==> src/rtl/mem_arb_pkg.sv <==
// Shared types and defaults for the instruction/data memory port arbiter.
package mem_arb_pkg;

    localparam int unsigned MEM_W_DEF      = 32;
    localparam int unsigned BE_W_DEF       = MEM_W_DEF / 8;
    localparam logic [31:0] SRAM_LIMIT_DEF = 32'h0000_2000;

    typedef enum logic [1:0] {
        ST_IDLE  = 2'd0,
        ST_ISSUE = 2'd1,
        ST_WAIT  = 2'd2,
        ST_RESP  = 2'd3
    } arb_state_e;

    typedef enum logic {
        PORT_IFETCH = 1'b0,
        PORT_DATA   = 1'b1
    } port_id_e;

    typedef struct packed {
        logic [31:0]          addr;
        logic                 we;
        logic [BE_W_DEF-1:0]  be;
        logic [MEM_W_DEF-1:0] wdata;
        port_id_e             port;
    } mem_req_t;

    // Only writes are fenced off above the SRAM window; reads go downstream.
    function automatic logic is_rejected(input logic we, input logic [31:0] addr,
                                         input logic [31:0] limit);
        return we && (addr >= limit);
    endfunction

endpackage

==> src/rtl/rr_arbiter2.sv <==
// Two-way round-robin arbiter; grant is combinational, rr_last updates on grant.
module rr_arbiter2
    import mem_arb_pkg::*;
(
    input  logic       clk,
    input  logic       rst,
    input  logic       req_ifetch,
    input  logic       req_data,
    input  logic       en,
    input  logic       update,
    output logic [1:0] gnt
);

    port_id_e rr_last;

    // gnt[0] = ifetch, gnt[1] = data
    always_comb begin
        gnt = 2'b00;
        if (en) begin
            if (req_ifetch && req_data) begin
                gnt = (rr_last == PORT_DATA) ? 2'b01 : 2'b10;
            end else if (req_ifetch) begin
                gnt = 2'b01;
            end else if (req_data) begin
                gnt = 2'b10;
            end
        end
    end

    always_ff @(posedge clk or negedge rst) begin
        if (!rst) begin
            rr_last <= PORT_DATA;
        end else if (update && (gnt != 2'b00)) begin
            rr_last <= gnt[1] ? PORT_DATA : PORT_IFETCH;
        end
    end

endmodule

==> src/rtl/mem_port_arbiter.sv <==
// Merges the ifetch and data ports onto the single-outstanding storage_controller interface.
//
//   state    | meaning
//   ---------+---------------------------------------------------------------
//   ST_IDLE  | no transaction; arbitrate and grant combinationally
//   ST_ISSUE | one-cycle memory_access pulse (suppressed for rejected writes)
//   ST_WAIT  | wait for out_valid (read) or WR_LAT cycles (write), with timeout
//   ST_RESP  | one-cycle rvalid to the owning port with registered rdata/err
module mem_port_arbiter
    import mem_arb_pkg::*;
#(
    parameter int unsigned MEM_W      = MEM_W_DEF,
    parameter logic [31:0] SRAM_LIMIT = SRAM_LIMIT_DEF,
    parameter int unsigned WR_LAT     = 2,
    parameter int unsigned TIMEOUT    = 1024
) (
    input  logic               clk,
    input  logic               rst,
    input  logic               prog_mode,
    input  logic               ifetch_req,
    input  logic [31:0]        ifetch_addr,
    output logic               ifetch_gnt,
    output logic               ifetch_rvalid,
    output logic [MEM_W-1:0]   ifetch_rdata,
    output logic               ifetch_err,
    input  logic               data_req,
    input  logic               data_we,
    input  logic [MEM_W/8-1:0] data_be,
    input  logic [31:0]        data_addr,
    input  logic [MEM_W-1:0]   data_wdata,
    output logic               data_gnt,
    output logic               data_rvalid,
    output logic [MEM_W-1:0]   data_rdata,
    output logic               data_err,
    output logic               memory_access,
    output logic               memory_is_writing,
    output logic [31:0]        addr,
    output logic [MEM_W-1:0]   d_in,
    output logic [MEM_W/8-1:0] mem_be,
    input  logic [MEM_W-1:0]   d_out,
    input  logic               out_valid
);

    localparam int unsigned CNT_W = $clog2(TIMEOUT) + 1;
    localparam logic [CNT_W-1:0] CNT_TO = CNT_W'(TIMEOUT - 1);
    localparam logic [CNT_W-1:0] CNT_WR = CNT_W'(WR_LAT);

    arb_state_e       state;
    arb_state_e       state_nxt;
    mem_req_t         req_q;
    mem_req_t         req_new;
    logic             rej_q;
    logic             run_q;
    logic [CNT_W-1:0] cnt;
    logic [MEM_W-1:0] rdata_q;
    logic             err_q;
    logic             arb_en;
    logic [1:0]       arb_gnt;
    logic             grant_any;
    logic             resp_ifetch;
    logic             resp_data;

    // run_q drops asynchronously with reset so no grant can leak out while rst is low.
    assign arb_en    = run_q && (state == ST_IDLE) && !prog_mode;
    assign grant_any = |arb_gnt;

    rr_arbiter2 u_rr (
        .clk        (clk),
        .rst        (rst),
        .req_ifetch (ifetch_req),
        .req_data   (data_req),
        .en         (arb_en),
        .update     (arb_en),
        .gnt        (arb_gnt)
    );

    assign ifetch_gnt = arb_gnt[0];
    assign data_gnt   = arb_gnt[1];

    always_comb begin
        req_new = '0;
        if (arb_gnt[1]) begin
            req_new.addr  = data_addr;
            req_new.we    = data_we;
            req_new.be    = data_be;
            req_new.wdata = data_wdata;
            req_new.port  = PORT_DATA;
        end else begin
            req_new.addr  = ifetch_addr;
            req_new.we    = 1'b0;
            req_new.be    = '1;
            req_new.wdata = '0;
            req_new.port  = PORT_IFETCH;
        end
    end

    always_comb begin
        state_nxt = state;
        case (state)
            ST_IDLE: begin
                if (grant_any) begin
                    state_nxt = ST_ISSUE;
                end
            end
            ST_ISSUE: begin
                state_nxt = rej_q ? ST_RESP : ST_WAIT;
            end
            ST_WAIT: begin
                if (!req_q.we) begin
                    if (out_valid || (cnt == CNT_TO)) begin
                        state_nxt = ST_RESP;
                    end
                end else if (cnt == CNT_WR) begin
                    state_nxt = ST_RESP;
                end
            end
            ST_RESP: begin
                state_nxt = ST_IDLE;
            end
            default: begin
                state_nxt = ST_IDLE;
            end
        endcase
    end

    always_ff @(posedge clk or negedge rst) begin
        if (!rst) begin
            state <= ST_IDLE;
            run_q <= 1'b0;
        end else begin
            state <= state_nxt;
            run_q <= 1'b1;
        end
    end

    always_ff @(posedge clk or negedge rst) begin
        if (!rst) begin
            req_q   <= '0;
            rej_q   <= 1'b0;
            cnt     <= '0;
            rdata_q <= '0;
            err_q   <= 1'b0;
        end else begin
            if (grant_any) begin
                req_q <= req_new;
                rej_q <= is_rejected(req_new.we, req_new.addr, SRAM_LIMIT);
            end
            if (state == ST_ISSUE) begin
                cnt <= '0;
            end else if (state == ST_WAIT) begin
                cnt <= cnt + CNT_W'(1);
            end
            // Response payload is resolved on the cycle that enters RESP.
            if (state_nxt == ST_RESP) begin
                rdata_q <= '0;
                err_q   <= 1'b0;
                if (state == ST_ISSUE) begin
                    err_q <= 1'b1;
                end else if (!req_q.we) begin
                    if (out_valid) begin
                        rdata_q <= d_out;
                    end else begin
                        err_q <= 1'b1;
                    end
                end
            end
        end
    end

    assign memory_access     = (state == ST_ISSUE) && !rej_q;
    assign memory_is_writing = req_q.we && !rej_q;
    assign addr              = req_q.addr;
    assign d_in              = req_q.wdata;
    assign mem_be            = req_q.be;

    assign resp_ifetch = (state == ST_RESP) && (req_q.port == PORT_IFETCH);
    assign resp_data   = (state == ST_RESP) && (req_q.port == PORT_DATA);

    assign ifetch_rvalid = resp_ifetch;
    assign ifetch_rdata  = resp_ifetch ? rdata_q : '0;
    assign ifetch_err    = resp_ifetch && err_q;
    assign data_rvalid   = resp_data;
    assign data_rdata    = resp_data ? rdata_q : '0;
    assign data_err      = resp_data && err_q;

endmodule

==> config.mk <==
export PLATFORM = ihp-sg13g2
export DESIGN_NAME = mem_port_arbiter
export DESIGN_NICKNAME = d
export VERILOG_FILES = /design/src/rtl/mem_arb_pkg.sv /design/src/rtl/rr_arbiter2.sv /design/src/rtl/mem_port_arbiter.sv
export SDC_FILE = /design/constraint.sdc
export NUM_CORES = 1
export LEC_CHECK = 0
export ABC_AREA = 1
export CORE_ASPECT_RATIO = 0.7
export CORE_UTILIZATION = 50
export CTS_BUF_LIST = sg13g2_buf_8
export CTS_CLUSTER_DIAMETER = 40
export DETAILED_ROUTE_END_ITERATION = 7
export DONT_BUFFER_PORTS = 1
export GPL_TIMING_DRIVEN = 0
export HOLD_SLACK_MARGIN = 0.08
export PLACE_DENSITY = 0.78
export SLEW_MARGIN = 20
export SYNTH_ARGS = -nofsm -noshare
export SYNTH_HDL_FRONTEND = slang
export SYNTH_SLANG_ARGS = --single-unit
==> constraint.sdc <==
create_clock -name clk -period 1.5 [get_ports clk]
set_input_delay 0.15 -clock clk [delete_from_list [all_inputs] [get_ports clk]]
set_output_delay 0.15 -clock clk [all_outputs]
set_load 0.01 [all_outputs]
== Word level (Yosys, flattened, before mapping) ==
Cells that the tools add are included.

* Add/sub/neg operators: 1
* $lt $le $gt $ge: 1
* Equality and inequality tests: 6
* Muxes and demuxes: 23
* Bitwise logic cells: 1
* Reductions and logical operators: 18

{| class="wikitable"
|+ Operators by type and width
! operator !! number
|-
| $mux W32 || 5
|-
| $mux W70 || 1
|-
| $ge A32 B14 Y1 const B || 1
|-
| $mux W11 || 2
|-
| $mux W2 || 9
|-
| $add A11 B1 Y11 const B || 1
|-
| $eq A11 B10 Y1 const B || 1
|-
| $eq A11 B2 Y1 const B || 1
|-
| $logic_and A1 B1 Y1 || 11
|-
| $pmux W2 S4 || 1
|-
| $eq A2 B2 Y1 const B || 3
|-
| $mux W1 || 5
|-
| $reduce_bool A2 Y1 || 2
|-
| $eq A2 B1 Y1 const B || 1
|-
| $logic_not A1 Y1 || 2
|-
| $logic_not A2 Y1 || 1
|-
| $reduce_or A2 Y1 || 1
|-
| $logic_or A1 B1 Y1 || 1
|-
| $not A1 Y1 || 1
|}

* Bits in registers: 119
* Bits of input ports: 139
* Output and inout port bits: 140
* Logic and storage cells: 62

== Longest topological paths before layout ==
Gate-level depths: netlist of run 1.

* Word-level depth: 8
* Depth in mapped cells: 15

== Hierarchy ==
Synthesis of run 1 repeated with hierarchy kept, for this count alone.

* Cells, all modules: 777
* Area, all modules: 11,122.0 sq um

{| class="wikitable"
|+ By module, submodules not included
! module !! times used !! cells an instance !! area an instance (sq um)
|-
| mem_port_arbiter || 1 || 764 || 10,955.1
|-
| rr_arbiter2 || 1 || 13 || 166.9
|}

== Worst setup path after synthesis of run 1 ==
Ideal clock, no wire load.

* Path kind: register to register
* Start point: register state[0]
* End point: register rej_q
* Library setup time: 118 ps
* Arrival time: 1,093 ps
* Required time: 1,382 ps
* Setup slack: 289 ps
* Cell stages (with the launch flop): 14
* Clock period less this slack: 1,211 ps
* Cell sequence: dfrbpq_1 inv_4 nand2_2 nor2_2 nand2_2 buf_8 buf_16 o21ai_1 nand2_1 nor2_2 nor2b_2 nand2_2 nand2_2 nand2_2

* Longest elaborated chain between the ends: 7
* Elaborated cells between the ends (all ways): 8

{| class="wikitable"
|+ Ends and longest elaborated chain
! element !! line !! RTL
|-
| start: declaration || mem_port_arbiter.sv:48 || <nowiki>arb_state_e state;</nowiki>
|-
| start signal: assignment || mem_port_arbiter.sv:131 || <nowiki>state <= state_nxt;</nowiki>
|-
| $logic_not A2 Y1 * || mem_port_arbiter.sv:64 || <nowiki>assign arb_en = run_q && (state == ST_IDLE) && !prog_mode;</nowiki>
|-
| $logic_and A1 B1 Y1 * (2 in series) || mem_port_arbiter.sv:64 ||
|-
| $mux W2 * || rr_arbiter2.sv:19 || <nowiki>if (en) begin</nowiki>
|-
| $mux W70 || mem_port_arbiter.sv:82 || <nowiki>if (arb_gnt[1]) begin</nowiki>
|-
| $ge A32 B14 Y1 || mem_arb_pkg.sv:31 || <nowiki>return we && (addr >= limit);</nowiki>
|-
| $logic_and A1 B1 Y1 || mem_arb_pkg.sv:31 ||
|-
| end signal: assignment || mem_port_arbiter.sv:146 || <nowiki>rej_q <= is_rejected(req_new.we, req_new.addr, SRAM_LIMIT);</nowiki>
|-
| end: declaration || mem_port_arbiter.sv:52 || <nowiki>logic rej_q;</nowiki>
|}

Every way passes the cells marked *; elsewhere a longest branch is shown, timed or not.
A chain may end at the register's enable or synchronous reset.

== Worst setup path after layout of run 1 ==
* Start point: register cnt[1]
* End point: register rdata_q[12]

* Longest elaborated chain between the ends: 6
* Elaborated cells between the ends (all ways): 8

{| class="wikitable"
|+ Ends and longest elaborated chain
! element !! line !! RTL
|-
| start: declaration || mem_port_arbiter.sv:54 || <nowiki>logic [CNT_W-1:0] cnt;</nowiki>
|-
| start signal: assignment || mem_port_arbiter.sv:151 || <nowiki>cnt <= cnt + CNT_W'(1);</nowiki>
|-
| $eq A11 B10 Y1 || mem_port_arbiter.sv:110 || <nowiki>if (out_valid || (cnt == CNT_TO)) begin</nowiki>
|-
| $logic_or A1 B1 Y1 || mem_port_arbiter.sv:110 ||
|-
| $mux W2 || mem_port_arbiter.sv:110 ||
|-
| $mux W2 * || mem_port_arbiter.sv:109 || <nowiki>if (!req_q.we) begin</nowiki>
|-
| $pmux W2 S4 * || mem_port_arbiter.sv:99 || <nowiki>case (state)</nowiki>
|-
| $eq A2 B2 Y1 * || mem_port_arbiter.sv:154 || <nowiki>if (state_nxt == ST_RESP) begin</nowiki>
|-
| end signal: assignment || mem_port_arbiter.sv:161 || <nowiki>rdata_q <= d_out;</nowiki>
|-
| end: declaration || mem_port_arbiter.sv:55 || <nowiki>logic [MEM_W-1:0] rdata_q;</nowiki>
|}

Marked as above.

==> results of run 1 <==
-- cell usage in the layout, fill, tap and decap left out, types with 30 or more instances in the layout --
master         count
nand2_1          145
buf_1            127
inv_1            122
dfrbpq_1         115
dlygate4sd3_1    112
o21ai_1           71
nor2_1            68
buf_8             56
nand3_1           41
nor2_2            30
-- cell type report --
type / instances / area [um2]
Inverter: 122 / 699
Clock buffer: 49 / 1160
Fill cell: 937 / 6280
Sequential cell: 119 / 5840
Clock inverter: 9 / 49.0
Timing Repair Buffer: 186 / 2720
Multi-Input combinational cell: 429 / 3740
Tie cell: 1 / 7.26
Buffer: 103 / 994
-- routing by layer --
layer,global-route usage,share of wire
Metal2,0.299,0.52
Metal3,0.180,0.42
Metal4,0.00889,0.059
Metal5,0,0.00092
-- worst max-delay path by stage --
stage                         from          end  cells after the start
after detailed placement  state[0]     addr[21]                     15
final                       cnt[1]  rdata_q[12]                     12
after global placement    state[0]        rej_q                     13
after floorplan           state[0]        rej_q                     13
after CTS                 state[0]     addr[21]                     13
after global routing        cnt[4]  rdata_q[12]                      9
-- power breakdown --
group | switching [mW] | internal, mW
sequential | 0.481 | 6.15
combinational | 1.83 | 1.30
clock | 1.12 | 2.40
-- state kept, by name, indices dropped and copies added (netlist names) --
name / count
addr: 32
cnt: 11
d_in: 32
err_q: 1
mem_be: 4
rdata_q: 32
rej_q: 1
req_q: 2
run_q: 1
state: 2
u_rr.rr_last: 1
-- through the flow --
step / worst slack (ns) / util / hold WS [ns] / setup TNS (ns)
after global routing: -0.0311 / 0.708 / 0.0884 / -0.310
after global placement: 0.00722 / 0.516 / 0.255 / 0
final: 0.0472 / 0.708 / 0.0780 / 0
after CTS: -0.00366 / 0.679 / 0.0813 / -0.00366
after detailed placement: -0.642 / 0.528 / 0.255 / -26.88
after floorplan: 0.289 / - / 0.247 / 0
-- logic make-up (layout without fill, tap and decap cells) --
group / count (synthesis) / in the layout / share of synthesized area
and+or+nand+nor: 322 / 322 / 0.230
AOI/OAI and AO/OA: 98 / 98 / 0.0841
muxes: 9 / 9 / 0.0147
other: 1 / 1 / 0.000655
buffers and inverters: 227 / 469 / 0.145
DFF: 119 / 119 / 0.526
-- repair_timing --
item / in CTS / in global routing
pin swaps: 3 / 12
hold endpoints to repair: 132 / 2
hold buffers: 108 / 5
resized for setup: 41 / 63
setup buffers: 8 / 21
setup endpoints to repair: 120 / 122
-- worst register-to-register path: stages (launching register included) --
cell and delay (ns):
dfrbpq_1 0.20, nand3_1 0.12, nor2_2 0.11, nand3_1 0.12
nor2b_2 0.09, nand3_1 0.12, nand2_1 0.07, nand2_1 0.08
buf_4 0.12, buf_4 0.09, buf_4 0.10, nand3_1 0.05
nand2_1 0.06
==> qor.yml, run 1 <==
yosysTopAreaCell: "dfrbpq_1"
overflow: 0
worstSetupStartpointType: "register"
final_area_um2: 15200
drive_above_1_share: 0.149
grt_max_degree: 71
synth_nets: 915
status: "finished, violations left"
setup_viol: 0
drv_cap: 0
syn_area_um2: 11100
ys_types: 27
diodes: 0
firstDrtPassIters: 4
numCtsBuffers: 49
synth_warnings: 1
ant_nets: 0
std_cell_rows: 32
required_ns: 1.67
path_cells: "nand3_1 -> nor2_2 -> nand3_1 -> nor2b_2 -> nand3_1 -> nand2_1 -> nand2_1 -> buf_4 -> buf_4 -> buf_4 -> nand3_1 -> nand2_1"
path_delay_family: "simple AND/OR/NAND/NOR gates"
max_freq_mhz: 688
taps: 0
first_iter_violations: 449
htreeDepth: 5
grtUsageTotal: 0.119
io_pins: 279
dpl.cell_count: 812
cp_common_cell: "nand3_1"
cts.clk_slew.worst_paths_ns: 0.02
p_total_mw: 13.3
die-area_um2: 34000
ys_top_cells_by_count: "145 x nand2_1, 119 x dfrbpq_1, 118 x inv_1"
path_max_fanout: 8
path_buf_inv: 3
cts_tree: "built"
hpwl_um: 20200
worstSetupPathType: "register to register"
synth_most_common_cell: "nand2_1"
finalNonFillerCells: 1018
numPortBuffers: 0
r2r_slack_ns: 0.05
ys_seq_area_frac: 0.526
crit_path_end_kind: "register"
hold_path.class: "input port to async pin"
gp_congestion: 0.604
vdd_ir_drop_max_mv: 8.45
place_area_um2: 11300
dr_wl_metal4_um: 1920
wirelength_um: 32600
cp_data_arrival_time_ns: 1.63
antenna_found_initial: 0
cellPowerDensity_nw_per_um2: 874
die_width_um: 213
drc_errors: 0
reg2reg_to: "rdata_q[12]"
root_buffer: "buf_8"
route.metal3.wl_um: 13700
p_leak_nw: 539
metal2_length_um: 17000
nNetsFinal: 1150
worstRegToRegCells: 12
core_area_um2: 21500
grt_pass1_wl_um: 45400
rsz0062_at_grt: "yes"
wire_per_inst_um: 32.0
fin_worst_skew_ns: 0.00735
insertion_delay_ns: 0.30
r2r_start: "cnt[1]"
finalHoldViolCount: 0
max_stage_delay_ns: 0.20
violations: "fanout limit"
postSynthAreaPerCell_um2: 14.3
slew-limit-headroom: 0.764
die_y_um: 160
grt_pass1_vias: 5909
tightest_slew_ns: 0.591
netlist_instances: 776
cts_buffer_depth: 3
viasPerCell: 5.84
fin_crit_sh: 0.969
ys_ff_latch: 119
drv_fanout: 3
yosys_most_used_dff: "dfrbpq_1"
fin_crit_ns: 1.45
start_util: 0.516
synth_top_area_share: 0.526
synthTopCellsByArea: "dfrbpq_1 53%, nand2_1 9.5%, nor2_1 6.1%"
syn_to_final_growth_pct: 37.1
vias: 5946
cts_num_sinks: 119
slew_violations: 0
crit_slowest_cell: "dfrbpq_1"
Power figures use the tool's default switching activity.
==> run 2, diff against run 1 <==
--- a/config.mk
+++ b/config.mk
@@ -6,16 +6,14 @@
 export NUM_CORES = 1
 export LEC_CHECK = 0
 export ABC_AREA = 1
-export CORE_ASPECT_RATIO = 0.7
 export CORE_UTILIZATION = 50
 export CTS_BUF_LIST = sg13g2_buf_8
-export CTS_CLUSTER_DIAMETER = 40
+export CTS_CLUSTER_DIAMETER = 150
 export DETAILED_ROUTE_END_ITERATION = 7
 export DONT_BUFFER_PORTS = 1
 export GPL_TIMING_DRIVEN = 0
 export HOLD_SLACK_MARGIN = 0.08
 export PLACE_DENSITY = 0.78
-export SLEW_MARGIN = 20
 export SYNTH_ARGS = -nofsm -noshare
 export SYNTH_HDL_FRONTEND = slang
 export SYNTH_SLANG_ARGS = --single-unit
==> qor.yml, run 2 (synthesis gave the netlist of run 1 again) <==
drv_fanout: 4  # +1
finalNonFillerCells: 1003  # -1.5%
cts_num_sinks: 119  # unchanged
cts.clk_slew.worst_paths_ns: 0.02  # about the same
multi_input_area_um2: 3800  # +1.7%
p_int_mw: 9.81  # -0.31%
worstSetupPathType: "register to register"
sw_frac_of_total: 0.253  # -0.00567
antenna_found_initial: 0  # unchanged
path_cells: "inv_1 -> a21oi_2 -> buf_8 -> nand2_2 -> buf_8 -> buf_16 -> buf_2 -> nand2b_1 -> nand2_2 -> dlygate4sd3_1 -> o21ai_1"
status: "finished, violations left"
p_comb_frac: 0.231  # -0.005
numCtsBuffers: 49  # unchanged
utilization: 0.691  # -0.0163
slew_violations: 0  # unchanged
place_area_um2: 11300  # -0.13%
dpl.cell_count: 810  # -0.25%
die_width_um: 184  # -14%
n_fill_cell: 977  # +4.3%
cp.depth: 11  # -1
setup_viol: 0  # unchanged
crit_path_end_kind: "register"
mostFrequentLayoutCells: "144 x nand2_1, 124 x inv_1, 117 x dfrbpq_1"
critPathLaunch: "u_rr.rr_last"
core_area_um2: 21900  # +1.8%
grt_pass1_vias: 5833  # -1.3%
max_freq_mhz: 684  # -0.70%
r2r_start: "u_rr.rr_last"
wirelength_um: 30600  # -6.3%
worstSetupStartpointType: "register"
grt_pass1_wl_um: 43800  # -3.5%
drv_cap: 0  # unchanged
tightest_slew_ns: 0.680  # +0.0887 ns
max_stage_delay_ns: 0.38  # +0.18 ns
final_area_um2: 15100  # -0.56%
power_switching_mw: 3.32  # -3.2%
io_pins: 279  # unchanged
insertion_delay_ns: 0.30  # about the same
p_leak_nw: 565  # +4.8%
p_total_mw: 13.1  # -1.1%
path_buf_inv: 6  # +3
fin_worst_skew_ns: 0.00431  # -0.00305 ns
slew-limit-headroom: 0.729  # -0.0354
rsz0062_at_grt: "yes"
cts_buffer_depth: 3  # unchanged
required_ns: 1.66  # about the same
hold_path.class: "input port to async pin"
die-area_um2: 33800  # -0.49%
first_iter_violations: 403  # -10%
drc_errors: 0  # unchanged
hpwl_um: 19700  # -2.2%
cellPowerDensity_nw_per_um2: 869  # -0.51%
taps: 0  # unchanged
firstDrtPassIters: 5  # +1
regArea_um2: 5830  # about the same
r2r_slack_ns: 0.04  # about the same
cp_data_arrival_time_ns: 1.63  # about the same
overflow: 0  # unchanged
vias: 5940  # -0.10%
worstRegToRegCells: 11  # -1
pwr-share-seq: 0.503  # +0.004
reg2reg_to: "addr[22]"
path_max_fanout: 8  # unchanged
die_y_um: 184  # +15%
syn_to_final_growth_pct: 36.3
crit_path_end: "addr[22]"
clkPwrFrac: 0.266  # about the same
ant_nets: 0  # unchanged
wire_per_inst_um: 30.5  # -4.9%
fin_crit_sh: 0.975  # +0.00681
vdd_ir_drop_max_mv: 18.8  # +120%
root_buffer: "buf_8"
drive_above_1_share: 0.169  # +0.0202
cts_tree: "built"
gp_congestion: 0.595  # -1.5%
std_cell_rows: 39  # +22%
layout_commonest_cell: "nand2_1"
start_util: 0.507  # -0.00904
path_delay_family: "buffers and inverters"
violations: "fanout limit"
grt_max_degree: 120  # +69%
viasPerCell: 5.92  # +1.4%
fin_crit_ns: 1.46  # +0.0102 ns
diodes: 0  # unchanged
finalHoldViolCount: 0  # unchanged
crit_slowest_cell: "dlygate4sd3_1"
grtUsageTotal: 0.115  # -0.00351
htreeDepth: 5  # unchanged
nNetsFinal: 1135  # -1.3%
numPortBuffers: 0  # unchanged
## run 2: changes by cell type in the layout (fill, tap and decap cells not counted), sizes merged
cell / change
buf: -12
dlygate4sd3: -5
dlygate4sd2: +2
## run 2: worst min-delay path by stage
stage	start	slack [ns]	depth (start not counted)	endpoint
after detailed placement	d_out[14]	0.26	2	rdata_q[14]
after global placement	d_out[21]	0.25	2	rdata_q[21]
after CTS	rst	-0.02	0	d_in[6]
final	rst	0.08	1	addr[25]
after floorplan	rst	0.25	0	addr[0]
after global routing	data_addr[16]	0.08	3	addr[16]
## run 2: cell type report
cell class | instances | share of cell area
multi-input combinational | 429 | 0.251
clock inverter | 9 | 0.00324
timing repair buffer | 170 | 0.171
clock buffer | 49 | 0.0765
inverter | 122 | 0.0465
buffer | 104 | 0.0653
tie | 1 | 0.000480
sequential | 119 | 0.386
## run 2: power groups by stage
stage / sequential [mW] / clock [mW] / combinational (mW)
2_1_floorplan: 6.45 / 0 / 1.90
3_3_place_gp: 6.56 / 0 / 2.37
3_5_place_dp: 6.58 / 0 / 2.53
4_1_cts: 6.58 / 3.51 / 2.79
5_1_grt: 6.70 / 3.67 / 3.35
6_report: 6.61 / 3.49 / 3.04
## run 2: what timing repair did
item                                    4_1_cts  5_1_grt
setup buffers                                 5       18
gates resized for setup                      42       74
hold endpoints to repair                    211       25
endpoints found under the setup margin      127      122
hold buffers                                108        3
pin swaps                                     6       11
## run 2: per-layer routing
metal	global-route usage	vias to the layer above	routed length, um
Metal3	0.165	264	12600
Metal1	-	2875	-
Metal4	0.0129	2	1930
Metal2	0.299	2799	16000
Metal5	0	-	31
## run 2: stage by stage
step           hold slack, ns  setup WS, ns   TNS (ns)
2_1_floorplan           0.247         0.289          0
4_1_cts               -0.0182       -0.0706      -1.08
3_5_place_dp            0.255        -0.643     -27.37
3_3_place_gp            0.254     -0.000200  -0.000200
6_report               0.0832        0.0370          0
5_1_grt                0.0800       -0.0457     -0.370
==> run 3, diff against run 2 <==
--- a/config.mk
+++ b/config.mk
@@ -13,7 +13,8 @@
 export DONT_BUFFER_PORTS = 1
 export GPL_TIMING_DRIVEN = 0
 export HOLD_SLACK_MARGIN = 0.08
-export PLACE_DENSITY = 0.78
+export PLACE_DENSITY = 0.8
+export REMOVE_ABC_BUFFERS = 1
 export SYNTH_ARGS = -nofsm -noshare
 export SYNTH_HDL_FRONTEND = slang
 export SYNTH_SLANG_ARGS = --single-unit
==> constraint.sdc (replaced) <==
create_clock -name clk -period 1.3 [get_ports clk]
set_input_delay 0.13 -clock clk [delete_from_list [all_inputs] [get_ports clk]]
set_output_delay 0.13 -clock clk [all_outputs]
set_load 0.01 [all_outputs]
==> qor.yml, run 3 (synthesis gave the netlist of run 1 again) <==
die_y_um: 184  # unchanged
required_ns: 1.48  # -0.18 ns
place_area_um2: 10600  # -6.5%
htreeDepth: 5  # unchanged
first_iter_violations: 555  # +38%
hpwl_um: 19100  # -3.3%
path_delay_family: "buffers and inverters"
cts_tree: "built"
cp_data_arrival_time_ns: 1.70  # +0.07 ns
max_freq_mhz: 658  # -3.7%
viasPerCell: 6.25  # +5.5%
insertion_delay_ns: 0.30  # about the same
drive_above_1_share: 0.284  # +0.114
path_cells: "inv_4 -> nand2_2 -> nor2_2 -> buf_8 -> nand2_2 -> buf_8 -> buf_16 -> inv_8 -> buf_16 -> buf_16 -> nor2_2 -> buf_8 -> buf_16 -> buf_16 -> buf_16 -> mux2_1"
taps: 0  # unchanged
ant_nets: 0  # unchanged
core_area_um2: 21900  # unchanged
root_buffer: "buf_8"
fin_crit_ns: 1.52  # +0.0566 ns
worstSetupStartpointType: "register"
finalHoldViolCount: 100  # +100
start_util: 0.507  # unchanged
layout_commonest_cell: "dlygate4sd3_1"
fin_worst_skew_ns: 0.00778  # +0.00347 ns
die-area_um2: 33800  # unchanged
cts_num_sinks: 119  # unchanged
status: "finished, violations left"
grt_pass1_wl_um: 47600  # +8.7%
drv_cap: 0  # unchanged
slew-limit-headroom: 0.918  # +0.189
grt_pass1_vias: 5923  # +1.5%
cp_common_cell: "buf_16"
grt_max_degree: 120  # unchanged
firstDrtPassIters: 5  # unchanged
gp_congestion: 0.603  # +1.4%
mostFrequentLayoutCells: "128 x dlygate4sd3_1, 120 x inv_1, 113 x dfrbpq_1"
io_pins: 279  # unchanged
drv_fanout: 1  # -3
n_fill_cell: 823  # -16%
violations: "hold timing, fanout limit, setup timing"
crit_slowest_cell: "dfrbpq_2"
cts.clk_slew.worst_paths_ns: 0.02  # about the same
route.metal3.wl_um: 13400  # +6.9%
final_area_um2: 16300  # +8.1%
metal2_length_um: 18100  # +13%
cellPowerDensity_nw_per_um2: 977  # +12%
nNetsFinal: 1112  # -2.0%
crit_path_end_kind: "register"
setup_viol: 137  # +137
utilization: 0.747  # +0.0558
dpl.cell_count: 732  # -9.6%
path_buf_inv: 11  # +5
max_stage_delay_ns: 0.20  # -0.18 ns
cts_buffer_depth: 3  # unchanged
diodes: 0  # unchanged
slew_violations: 0  # unchanged
syn_to_final_growth_pct: 47.3
drc_errors: 0  # unchanged
worstSetupPathType: "register to register"
tightest_slew_ns: 0.206  # -0.473 ns
whs_ns: -0.0615  # -0.145 ns
p_leak_nw: 536  # -5.0%
routed.top_layer: "Metal5"
std_cell_rows: 39  # unchanged
wire_per_inst_um: 35.5  # +17%
numCtsBuffers: 49  # unchanged
wirelength_um: 34800  # +14%
path_max_fanout: 8  # unchanged
die_width_um: 184  # unchanged
hold_path.class: "input port to async pin"
antenna_found_initial: 0  # unchanged
p_total_mw: 16.0  # +21%
finalWorstSetupSlack_ns: -0.220  # -0.257 ns
fin_crit_sh: 1.17  # +0.194
finalNonFillerCells: 980  # -2.3%
rsz0062_at_grt: "yes"
numPortBuffers: 0  # unchanged
vdd_ir_drop_max_mv: 10.6  # -44%
dr_wl_metal4_um: 3260  # +69%
grtUsageTotal: 0.128  # +0.0131
vias: 6121  # +3.0%
overflow: 0  # unchanged
run 3: cell types whose count changed in the layout (fill, tap and decap cells not counted), moves of 20 or more:
cell,change
nor2_1,-32
nand2_1,-44
buf_8,+20
nand2_2,+44
nor2_2,+32
buf_1,-59
dlygate4sd3_1,+21
run 3: power by group:
part           switching, mW  internal, mW
clock network           1.34          2.77
registers               1.07          7.11
logic                   1.78          1.89
run 3: per-stage QoR:
| stage | worst slack, ns | hold WS (ns) | TNS, ns |
|---|---|---|---|
| detailed placement | -1.30 | 0.235 | -82.36 |
| finish | -0.220 | -0.0615 | -12.87 |
| CTS | -0.175 | -0.0360 | -9.20 |
| global placement | -1.98 | 0.235 | -138.90 |
| floorplan | -1.03 | 0.227 | -64.54 |
| global route | -0.314 | -0.0690 | -22.23 |
run 3: metal layers:
layer	GRT usage	vias to the layer above
Metal3	0.178	355
Metal2	0.335	2910
Metal1	-	2854
Metal5	0	-
Metal4	0.0213	2
run 3: final timing paths:
check / cells past startpoint / startpoint / to / slack, ns
max: 16 / state[0] / addr[23] / -0.22
max reg2reg: 16 / state[0] / addr[23] / -0.22
max in group asynchronous: 0 / rst / cnt[7] / 1.27
min: 0 / rst / d_in[20] / -0.06
min reg2reg: 2 / rdata_q[16] / rdata_q[16] / 0.28
min in group clk: 3 / data_addr[17] / addr[17] / 0.09
run 3: final cells by class:
type,instances,area [um2],share of cell area
multi-input cells,429,4130,0.253
inverters,122,724,0.0443
clock buffers,49,1160,0.0708
flip-flops and latches,119,5840,0.358
tie cells,1,7.26,0.000444
clock inverters,9,49.0,0.00300
repair buffers,251,4430,0.271
run 3: what timing repair did:
| action | 4_1_cts | 5_1_grt |
|---|---|---|
| gates resized for setup | 197 | 131 |
| setup buffers | 58 | 20 |
| hold buffers | 127 | 1 |
| hold endpoints to repair | 220 | 120 |
| pin swaps | 15 | 25 |
| endpoints found under the setup margin | 174 | 175 |
